==> config.mk <==
export PLATFORM = ihp-sg13g2
export DESIGN_NAME = multicycle_controller
export DESIGN_NICKNAME = d
export VERILOG_FILES = /design/src/rtl/multicycle_controller.sv
export SDC_FILE = /design/constraint.sdc
export NUM_CORES = 1
export LEC_CHECK = 0
export CORE_AREA = 18 18 83 98
export DETAILED_ROUTE_END_ITERATION = 8
export DIE_AREA = 0 0 101 116
export DONT_BUFFER_PORTS = 1
export GPL_ROUTABILITY_DRIVEN = 0
export GPL_TIMING_DRIVEN = 0
export SLEW_MARGIN = 10
export SYNTH_ARGS = -nofsm -noshare
export SYNTH_HDL_FRONTEND = slang
export SYNTH_SLANG_ARGS = --single-unit
==> constraint.sdc <==
create_clock -name clk -period 1.3 [get_ports clk]
set_input_delay 0.065 -clock clk [delete_from_list [all_inputs] [get_ports clk]]
set_output_delay 0.065 -clock clk [all_outputs]
set_load 0.03 [all_outputs]
==> src/rtl/multicycle_controller.sv <==
// multicycle_controller
//   Moore control FSM for a multi-cycle RV32I-subset datapath with one shared
//   ALU and one unified instruction/data memory. Every instruction walks
//   FETCH -> DECODE -> (execute states) and returns to FETCH; unsupported
//   encodings park in TRAP until reset.
//
//   Ports
//     clk, reset          rising-edge clock, async active-high reset (-> IDLE)
//     opcode/funct3/      decode fields from the instruction register
//     funct7b5
//     zero, sign          ALU flags, only consulted in BRANCH
//     mem_ready           memory access completes this cycle
//     pc_write, ir_write, adr_src, mem_write, reg_write     datapath enables
//     result_src, alu_src_a, alu_src_b, imm_src, alu_control datapath selects
//     instr_retired       one-cycle pulse in the last state of an instruction
//     trap                high while in TRAP
//     state_dbg           state encoding (values of state_t below)
module multicycle_controller #(
    parameter bit RESET_TO_IDLE = 1'b1
) (
    input  logic       clk,
    input  logic       reset,
    input  logic [6:0] opcode,
    input  logic [2:0] funct3,
    input  logic       funct7b5,
    input  logic       zero,
    input  logic       sign,
    input  logic       mem_ready,
    output logic       pc_write,
    output logic       ir_write,
    output logic       adr_src,
    output logic       mem_write,
    output logic       reg_write,
    output logic [1:0] result_src,
    output logic [1:0] alu_src_a,
    output logic [1:0] alu_src_b,
    output logic [1:0] imm_src,
    output logic [2:0] alu_control,
    output logic       instr_retired,
    output logic       trap,
    output logic [3:0] state_dbg
);

    typedef enum logic [3:0] {
        S_IDLE     = 4'd0,
        S_FETCH    = 4'd1,
        S_DECODE   = 4'd2,
        S_MEMADR   = 4'd3,
        S_MEMREAD  = 4'd4,
        S_MEMWB    = 4'd5,
        S_MEMWRITE = 4'd6,
        S_EXECR    = 4'd7,
        S_EXECI    = 4'd8,
        S_ALUWB    = 4'd9,
        S_BRANCH   = 4'd10,
        S_JAL      = 4'd11,
        S_TRAP     = 4'd12
    } state_t;

    localparam logic [6:0] OP_LOAD   = 7'b0000011;
    localparam logic [6:0] OP_STORE  = 7'b0100011;
    localparam logic [6:0] OP_R      = 7'b0110011;
    localparam logic [6:0] OP_I      = 7'b0010011;
    localparam logic [6:0] OP_BRANCH = 7'b1100011;
    localparam logic [6:0] OP_JAL    = 7'b1101111;

    localparam logic [2:0] ALU_ADD = 3'b000;
    localparam logic [2:0] ALU_SUB = 3'b001;
    localparam logic [2:0] ALU_AND = 3'b010;
    localparam logic [2:0] ALU_OR  = 3'b011;
    localparam logic [2:0] ALU_XOR = 3'b100;
    localparam logic [2:0] ALU_SLT = 3'b101;
    localparam logic [2:0] ALU_SLL = 3'b110;
    localparam logic [2:0] ALU_SRL = 3'b111;

    state_t state_q, state_d;

    // {supported, alu op}. SRA (101 with funct7b5) and SLTU (011) are not
    // implemented and fall to TRAP. Immediate forms ignore funct7b5 for 000
    // because bit 30 there is part of the immediate, not a SUB select.
    function automatic logic [3:0] alu_decode(input logic [2:0] f3,
                                              input logic       f7b5,
                                              input logic       is_r);
        logic [3:0] r;
        r = {1'b0, ALU_ADD};
        case (f3)
            3'b000:  r = {1'b1, (is_r && f7b5) ? ALU_SUB : ALU_ADD};
            3'b111:  r = {1'b1, ALU_AND};
            3'b110:  r = {1'b1, ALU_OR};
            3'b100:  r = {1'b1, ALU_XOR};
            3'b010:  r = {1'b1, ALU_SLT};
            3'b001:  r = {1'b1, ALU_SLL};
            3'b101:  r = {!f7b5, ALU_SRL};
            default: r = {1'b0, ALU_ADD};
        endcase
        return r;
    endfunction

    logic [3:0] alu_r, alu_i;
    logic       br_ok, br_taken;

    assign alu_r = alu_decode(funct3, funct7b5, 1'b1);
    assign alu_i = alu_decode(funct3, funct7b5, 1'b0);

    // BRANCH compares rs1 - rs2; only beq/bne/blt/bge are supported
    always_comb begin
        br_ok    = 1'b1;
        br_taken = 1'b0;
        case (funct3)
            3'b000:  br_taken = zero;
            3'b001:  br_taken = !zero;
            3'b100:  br_taken = sign;
            3'b101:  br_taken = !sign;
            default: br_ok    = 1'b0;
        endcase
    end

    // Next-state logic
    always_comb begin
        state_d = state_q;
        case (state_q)
            S_IDLE:     state_d = S_FETCH;
            S_FETCH:    if (mem_ready) state_d = S_DECODE;
            S_DECODE: begin
                case (opcode)
                    OP_LOAD, OP_STORE: state_d = S_MEMADR;
                    OP_R:              state_d = S_EXECR;
                    OP_I:              state_d = S_EXECI;
                    OP_BRANCH:         state_d = S_BRANCH;
                    OP_JAL:            state_d = S_JAL;
                    default:           state_d = S_TRAP;
                endcase
            end
            // bit 5 separates store (0100011) from load (0000011)
            S_MEMADR:   state_d = opcode[5] ? S_MEMWRITE : S_MEMREAD;
            S_MEMREAD:  if (mem_ready) state_d = S_MEMWB;
            S_MEMWB:    state_d = S_FETCH;
            S_MEMWRITE: if (mem_ready) state_d = S_FETCH;
            S_EXECR:    state_d = alu_r[3] ? S_ALUWB : S_TRAP;
            S_EXECI:    state_d = alu_i[3] ? S_ALUWB : S_TRAP;
            S_ALUWB:    state_d = S_FETCH;
            S_BRANCH:   state_d = br_ok ? S_FETCH : S_TRAP;
            S_JAL:      state_d = S_ALUWB;
            S_TRAP:     state_d = S_TRAP;
            default:    state_d = S_IDLE;
        endcase
    end

    // With RESET_TO_IDLE=0 the register resets straight into FETCH; the output
    // decode below is blanked while reset is high so enables stay quiet.
    always_ff @(posedge clk or posedge reset) begin
        if (reset) state_q <= RESET_TO_IDLE ? S_IDLE : S_FETCH;
        else       state_q <= state_d;
    end

    // Output decode
    always_comb begin
        pc_write      = 1'b0;
        ir_write      = 1'b0;
        adr_src       = 1'b0;
        mem_write     = 1'b0;
        reg_write     = 1'b0;
        result_src    = 2'b00;
        alu_src_a     = 2'b00;
        alu_src_b     = 2'b00;
        imm_src       = 2'b00;
        alu_control   = ALU_ADD;
        instr_retired = 1'b0;
        trap          = 1'b0;
        if (!reset) begin
            case (state_q)
                S_FETCH: begin
                    ir_write   = mem_ready;
                    pc_write   = mem_ready;
                    alu_src_b  = 2'b10;
                    result_src = 2'b10;
                end
                S_DECODE: begin
                    // branch target into ALUOut; JAL needs the J immediate
                    alu_src_a = 2'b01;
                    alu_src_b = 2'b01;
                    imm_src   = (opcode == OP_JAL) ? 2'b11 : 2'b10;
                end
                S_MEMADR: begin
                    alu_src_a = 2'b10;
                    alu_src_b = 2'b01;
                    imm_src   = opcode[5] ? 2'b01 : 2'b00;
                end
                S_MEMREAD: begin
                    adr_src = 1'b1;
                end
                S_MEMWB: begin
                    result_src    = 2'b01;
                    reg_write     = 1'b1;
                    instr_retired = 1'b1;
                end
                S_MEMWRITE: begin
                    adr_src       = 1'b1;
                    mem_write     = 1'b1;
                    instr_retired = mem_ready;
                end
                S_EXECR: begin
                    alu_src_a   = 2'b10;
                    alu_control = alu_r[2:0];
                end
                S_EXECI: begin
                    alu_src_a   = 2'b10;
                    alu_src_b   = 2'b01;
                    alu_control = alu_i[2:0];
                end
                S_ALUWB: begin
                    reg_write     = 1'b1;
                    instr_retired = 1'b1;
                end
                S_BRANCH: begin
                    alu_src_a     = 2'b10;
                    alu_control   = ALU_SUB;
                    pc_write      = br_ok && br_taken;
                    instr_retired = br_ok;
                end
                S_JAL: begin
                    // PC <- ALUOut (target), ALU computes old_pc + 4
                    alu_src_a = 2'b01;
                    alu_src_b = 2'b10;
                    pc_write  = 1'b1;
                end
                S_TRAP:  trap = 1'b1;
                default: ;
            endcase
        end
    end

    assign state_dbg = state_q;

endmodule

==> results of run 1 <==
-- logic make-up after synthesis --
family / synth area share (%)
AOI/OAI and AO/OA: 23.0
DFF: 14.6
muxes: 4.05
and+or+nand+nor: 45.5
xor gates and xnor gates: 3.24
buffers and inverters: 9.60
-- worst reg2reg max path, stage delays in order (launching register included) --
cell and delay (ns):
dfrbpq_2 0.23, buf_8 0.10, buf_8 0.08, nand2b_2 0.13, buf_4 0.10, mux2_1 0.12
nor3_2 0.12, nor2b_1 0.08, a22oi_1 0.08
-- worst max path at each step --
stage / from / endpoint / depth (start not counted)
after floorplan: state_dbg[1] / ir_write / 4
after global placement: state_dbg[0] / imm_src[0] / 5
after detailed placement: state_dbg[3] / ir_write / 5
after CTS: state_dbg[1] / alu_control[1] / 7
after global routing: state_dbg[3] / alu_control[0] / 7
final: state_dbg[3] / result_src[0] / 6
-- what timing repair did --
item | 4_1_cts | 5_1_grt
resized for setup | 26 | 11
pin swaps | 4 | 9
hold buffers | 0 | 0
setup buffers | 4 | 7
endpoints found under the setup margin | 20 | 15
-- metal layers --
| metal | GRT usage, % | part of all wire (%) |
|---|---|---|
| Metal2 | 12.7 | 51 |
| Metal3 | 7.24 | 44 |
| Metal4 | 0 | 4.9 |
| Metal5 | 0 | 0 |
-- power breakdown --
group	switching [mW]	internal, mW	total [mW]
sequential	0.104	0.263	0.366
combinational	0.616	0.485	1.10
clock	0.0320	0.0836	0.116
total	0.751	0.831	1.58
-- metrics by stage --
step | cell area [um^2] | util [%] | setup TNS [ns] | power [mW]
global placement | 1340 | 27.6 | -0.0923 | 1.16
finish | 1710 | 35.1 | 0 | 1.58
detailed placement | 1390 | 28.7 | -1.01 | 1.20
global route | 1710 | 35.1 | -0.00123 | 1.70
CTS | 1580 | 32.5 | 0 | 1.44
floorplan | 1340 | - | 0 | 1.01
-- cell type report --
type / instances / area (um^2)
multi-input cells: 106 / 1110
plain buffers: 7 / 103
fillers: 338 / 3160
inverters: 7 / 52.6
flip-flops and latches: 4 / 203
repair buffers: 18 / 198
clock buffers: 3 / 43.5
-- placed cells by master (no fill, tap or decap), types with 4 or more instances in the layout --
master,count
nor2_2,4
buf_8,6
buf_2,4
o21ai_1,16
nor2b_1,6
a22oi_1,7
nor3_1,9
buf_4,5
nand2b_1,4
inv_1,5
a21oi_1,6
nor2_1,11
buf_1,13
dfrbpq_2,4
nand2_1,10
==> impl_metrics.py, run 1 <==
metrics = {
    "outcome": {
        "outcome": "complete, no violations",
    },
    "timing": {
        "max-slew-margin-rel_pct": 80.4,
        "final_hold_viol_count": 0,
        "min_period_over_period_pct": 97.2,
        "drv_fanout": 0,
        "report.final.slew_viol_count": 0,
        "fmax_ghz": 0.792,
        "setup_ws_ns": 0.0370,
        "final.min_clock_period_ns": 1.26,
        "setup_viol": 0,
        "worst_pin_slew_ns": 0.493,
        "skew_ns": 0.000615,
        "whs_ns": 0.0904,
    },
    "layout": {
        "area_growth_syn_to_layout_pct": 27.2,
        "largest_register_ffs": 4,
        "fin_nets": 163,
        "stdcell_count": 145,
        "n_antenna_cell": 0,
        "drive_gt1_share_pct": 28.3,
    },
    "place": {
        "dp_hpwl_mm": 3.23,
        "pre_cts_slack_ns": -0.222,
        "place_inst": 131,
        "portBuffers": 0,
    },
    "yosys": {
        "synthesis.nets": 140,
        "synth_common_cells": "o21ai_1, nor2_1, nand2_1, nor3_1",
        "synth_top_area_share_pct": 14.6,
        "ys_seq_area_share_pct": 14.6,
        "synth_area_mm2": 0.00134,
        "synth_flop_cell": "dfrbpq_1",
        "netlist_top_cells_area": "dfrbpq_1, o21ai_1, nor2_1",
        "yosys.area.top_type": "dfrbpq_1",
        "ys_warn_count": 1,
        "yosysMostFrequentCell": "o21ai_1",
        "synth_cell_type_count": 26,
        "ys_ff_latch": 4,
        "postSynthAreaPerCell_um2": 10.8,
        "synthCells": 124,
    },
    "floorplan": {
        "initial_utilization_pct": 27.6,
        "rows": 20,
        "die_y_um": 116,
        "die_w_um": 101,
        "ioPinCount": 38,
        "nWellTaps": 0,
        "dieArea_mm2": 0.0117,
        "floorplan.core_area_mm2": 0.00486,
    },
    "routing": {
        "viasPerCell": 6.71,
        "route.vias.total": 973,
        "drt_iter0_drc": 129,
        "routed_wl_mm": 4.11,
        "dr.pass1.iters": 4,
        "route.metal3.wl_mm": 1.80,
        "wire_per_inst_um": 28.3,
        "metal2Wirelength_mm": 2.10,
        "antenna_left": 0,
        "metal4_length_um": 202,
        "drc": 0,
    },
    "hold_path": {
        "min-delay-start": "mem_ready",
        "min_to": "state_dbg[1]",
        "hp-class": "in2reg",
        "hold_depth": 2,
    },
    "clock_tree": {
        "numCtsBuffers": 3,
        "h-tree-depth": 1,
        "clock_sinks": 4,
        "max-clock-path-buffers": 2,
        "clkTransAtPathRegs_ns": 0.03,
        "cts_tree": "done",
        "insertion_delay_ns": 0.15,
        "root_buffer": "buf_4",
    },
    "setup_path": {
        "r2r_slack_ns": 0.14,
        "cpLargestDelayFamily": "simple AND/OR/NAND/NOR gates",
        "startpoint_type": "register",
        "reg2reg_depth": 8,
        "crit_buf_inv": 4,
        "path_max_fanout": 8,
        "critical_path.slowest_cell": "nor3_1",
        "required_ns": 1.24,
        "cp.arrival_ns": 1.20,
        "max_stage_delay_ns": 0.38,
        "worst_path_most_repeated_cell": "buf_8",
        "path_cells": "buf_8, buf_8, inv_8, nand2_2, buf_1, nor3_1",
        "timing.rr.start": "state_dbg[1]",
        "path_class": "reg2out",
        "r2r-end": "state_dbg[0]",
        "end_kind": "output port",
    },
    "global_route": {
        "grt.overflow.total": 0,
        "grt_use_total_pct": 4.81,
        "grt_pass1_vias": 942,
        "grt_max_degree": 9,
        "antenna_found_initial": 0,
        "grt_pass1_wl_mm": 6.29,
    },
    "pwr": {
        "ir_drop_v": 0.00435,
        "p_leak_nw": 204,
        "powerDensity_mw_per_mm2": 927,
    },
    "flow_run": {
        "drv_cap": 0,
    },
}
Power figures use the tool's default switching activity.
==> run 2: changes to the inputs <==
ABC_AREA = 1   (was default)
CAP_MARGIN = 40   (was default)
CORE_AREA = 18 18 87 90   (was 18 18 83 98)
CTS_CLUSTER_DIAMETER = 200   (was default)
DIE_AREA = 0 0 105 108   (was 0 0 101 116)
==> impl_metrics.py, run 2 <==
metrics = {
    "yosys": {
        "synthesis.nets": 153,
        "synth_area_mm2": 0.00126,
        "yosysMostFrequentCell": "nand2_1",
        "yosys.area.top_type": "nand2_1",
        "synthCells": 137,
        "netlist_top_cells_area": "nand2_1, dfrbpq_1, nor2_1",
        "synth_flop_cell": "dfrbpq_1",
        "synth_common_cells": "nand2_1, nor2_1, inv_1, a21oi_1",
        "ys_ff_latch": 4,
        "ys_warn_count": 1,
        "synth_cell_type_count": 19,
        "synth_top_area_share_pct": 21.4,
        "postSynthAreaPerCell_um2": 9.18,
        "ys_seq_area_share_pct": 15.6,
    },
    "routing": {
        "viasPerCell": 5.57,
        "antenna_left": 0,
        "wire_per_inst_um": 21.4,
        "routed_wl_mm": 3.09,
        "metal2Wirelength_mm": 1.37,
        "drc": 0,
        "route.metal3.wl_mm": 1.70,
        "dr.pass1.iters": 4,
        "metal4_length_um": 12,
        "route.vias.total": 802,
        "drt_iter0_drc": 67,
    },
    "pwr": {
        "powerDensity_mw_per_mm2": 789,
        "p_leak_nw": 212,
        "p_sw_share_pct": 52.8,
        "p_clk_share_pct": 7.0,
        "ir_drop_v": 0.00544,
        "power_frac_seq_pct": 36.2,
        "intPower_uw": 500,
        "power.switching_uw": 560,
        "pwr-share-comb_pct": 56.8,
    },
    "layout": {
        "layout_commonest_cell": "nand2_1",
        "fillers": 328,
        "drive_gt1_share_pct": 17.4,
        "final_cell_mix": "nand2_1, nor2_1, inv_1",
        "n_antenna_cell": 0,
        "largest_register_ffs": 4,
        "fin_nets": 162,
        "multiInputGateArea_um2": 949,
        "seq_area_um2": 203,
        "area_growth_syn_to_layout_pct": 6.93,
    },
    "place": {
        "portBuffers": 0,
        "dp_hpwl_mm": 2.66,
    },
    "clock_tree": {
        "numCtsBuffers": 3,
        "insertion_delay_ns": 0.13,
        "ctsHoldBuffers": 0,
        "root_buffer": "buf_2",
        "clkTransAtPathRegs_ns": 0.03,
        "h-tree-depth": 1,
        "cts_tree": "done",
        "clock_sinks": 4,
        "max-clock-path-buffers": 2,
    },
    "setup_path": {
        "path_cells": "inv_4, nor2_2, nand2_2, nor2_2, and2_2, nand2_2, o21ai_1",
        "crit_buf_inv": 1,
        "cpLargestDelayFamily": "simple AND/OR/NAND/NOR gates",
        "required_ns": 1.24,
        "path_class": "reg2out",
        "startpoint_type": "register",
        "max_stage_delay_ns": 0.28,
        "path_max_fanout": 6,
        "end_kind": "output port",
        "cp.arrival_ns": 1.18,
        "critical_path.slowest_cell": "dfrbpq_2",
    },
    "timing": {
        "finalSetupTns_ns": 0,
        "final.min_clock_period_ns": 1.25,
        "skew_ns": 0.00221,
        "rsz0062_at_grt": "yes",
        "setup_viol": 0,
        "worst_pin_slew_ns": 0.522,
        "final_hold_viol_count": 0,
        "fmax_ghz": 0.803,
        "min_period_over_period_pct": 95.8,
        "drv_fanout": 0,
        "whs_ns": 0.140,
        "max-slew-margin-rel_pct": 79.2,
        "report.final.slew_viol_count": 0,
    },
    "global_route": {
        "grt_pass1_wl_mm": 4.92,
        "grt_max_degree": 9,
        "grt_use_total_pct": 3.86,
        "grt_pass1_vias": 826,
        "grt.overflow.total": 0,
        "antenna_found_initial": 0,
    },
    "floorplan": {
        "rows": 18,
        "dieArea_mm2": 0.0113,
        "nWellTaps": 0,
        "ioPinCount": 38,
        "floorplan.core_area_mm2": 0.00467,
        "die_y_um": 108,
        "initial_utilization_pct": 26.9,
        "die_w_um": 105,
    },
    "flow_run": {
        "drv_cap": 0,
    },
    "hold_path": {
        "hp-class": "in2reg",
    },
    "outcome": {
        "outcome": "complete, no violations",
    },
}
run 2: changes by cell type after synthesis, sizes merged, moves of 5 or more:
cell / before / now
nor4: 6 / 0
a22oi: 7 / 0
buf: 7 / 1
nor3: 12 / 7
nand2: 11 / 41
a21oi: 8 / 14
nor2b: 8 / 2
nand3: 1 / 7
o21ai: 16 / 5
nor2: 15 / 28
inv: 7 / 21
run 2: power groups by stage:
stage | registers (mW) | logic, mW | clock network (mW)
after global placement | 0.376 | 0.577 | 0
after detailed placement | 0.377 | 0.577 | 0
final | 0.384 | 0.603 | 0.0741
after floorplan | 0.355 | 0.478 | 0
after CTS | 0.388 | 0.581 | 0.0765
after global routing | 0.393 | 0.695 | 0.0845
run 2: worst min-delay path: cells and delay by family:
family / cells / cell delay (ns)
and+or+nand+nor: 3 / 0.12
AOI/OAI and AO/OA: 1 / 0.05
run 2: cell families (layout without fill, tap and decap cells):
kind of cell | Yosys count | after routing | synth area share (%)
buffers and inverters | 22 | 29 | 10.8
AND/OR/NAND/NOR | 90 | 90 | 57.6
AO/OA/AOI/OAI | 20 | 20 | 14.9
XOR/XNOR | 1 | 1 | 1.15
flip-flops | 4 | 4 | 15.6
run 2: layout make-up:
cell class | instances | area share, %
Buffer | 1 | 0.540
Multi-Input combinational cell | 111 | 70.6
Timing Repair Buffer | 4 | 2.16
Inverter | 21 | 9.58
Clock buffer | 3 | 2.02
Sequential cell | 4 | 15.1
run 2: timing repair:
action / 4_1_cts / 5_1_grt
pin swaps: 1 / 5
gates resized for setup: 7 / 3
setup buffers: 0 / 3
cloned: 0 / 0
setup endpoints to repair: 3 / 2
run 2: final timing paths:
kind	cells after the start	slack [ns]	start	end
max reg2reg	9	0.30	state_dbg[2]	state_dbg[0]
max	7	0.05	state_dbg[2]	instr_retired
min	4	0.14	opcode[5]	state_dbg[2]
min reg2reg	2	0.41	state_dbg[1]	state_dbg[1]
max in group asynchronous	1	1.07	reset	state_dbg[3]
min in group asynchronous	1	0.21	reset	state_dbg[1]
run 2: per-layer routing:
| layer | global-route usage [%] | vias up | part of all wire, % |
|---|---|---|---|
| Metal5 | 0 | - | 0 |
| Metal4 | 0 | 0 | 0.39 |
| Metal3 | 7.42 | 6 | 55 |
| Metal2 | 8.02 | 348 | 44 |
| Metal1 | - | 448 | - |
run 2: per-stage QoR:
step / worst slack, ns / total power [mW] / std cells / utilization (%) / area (um^2)
finish: 0.0543 / 1.06 / 144 / 28.8 / 1340
global route: -0.0252 / 1.17 / 144 / 28.8 / 1340
floorplan: 0.0191 / 0.833 / 137 / - / 1260
global placement: -0.143 / 0.953 / 137 / 26.9 / 1260
CTS: -0.0204 / 1.05 / 141 / 28.1 / 1310
detailed placement: -0.137 / 0.954 / 138 / 27.1 / 1260
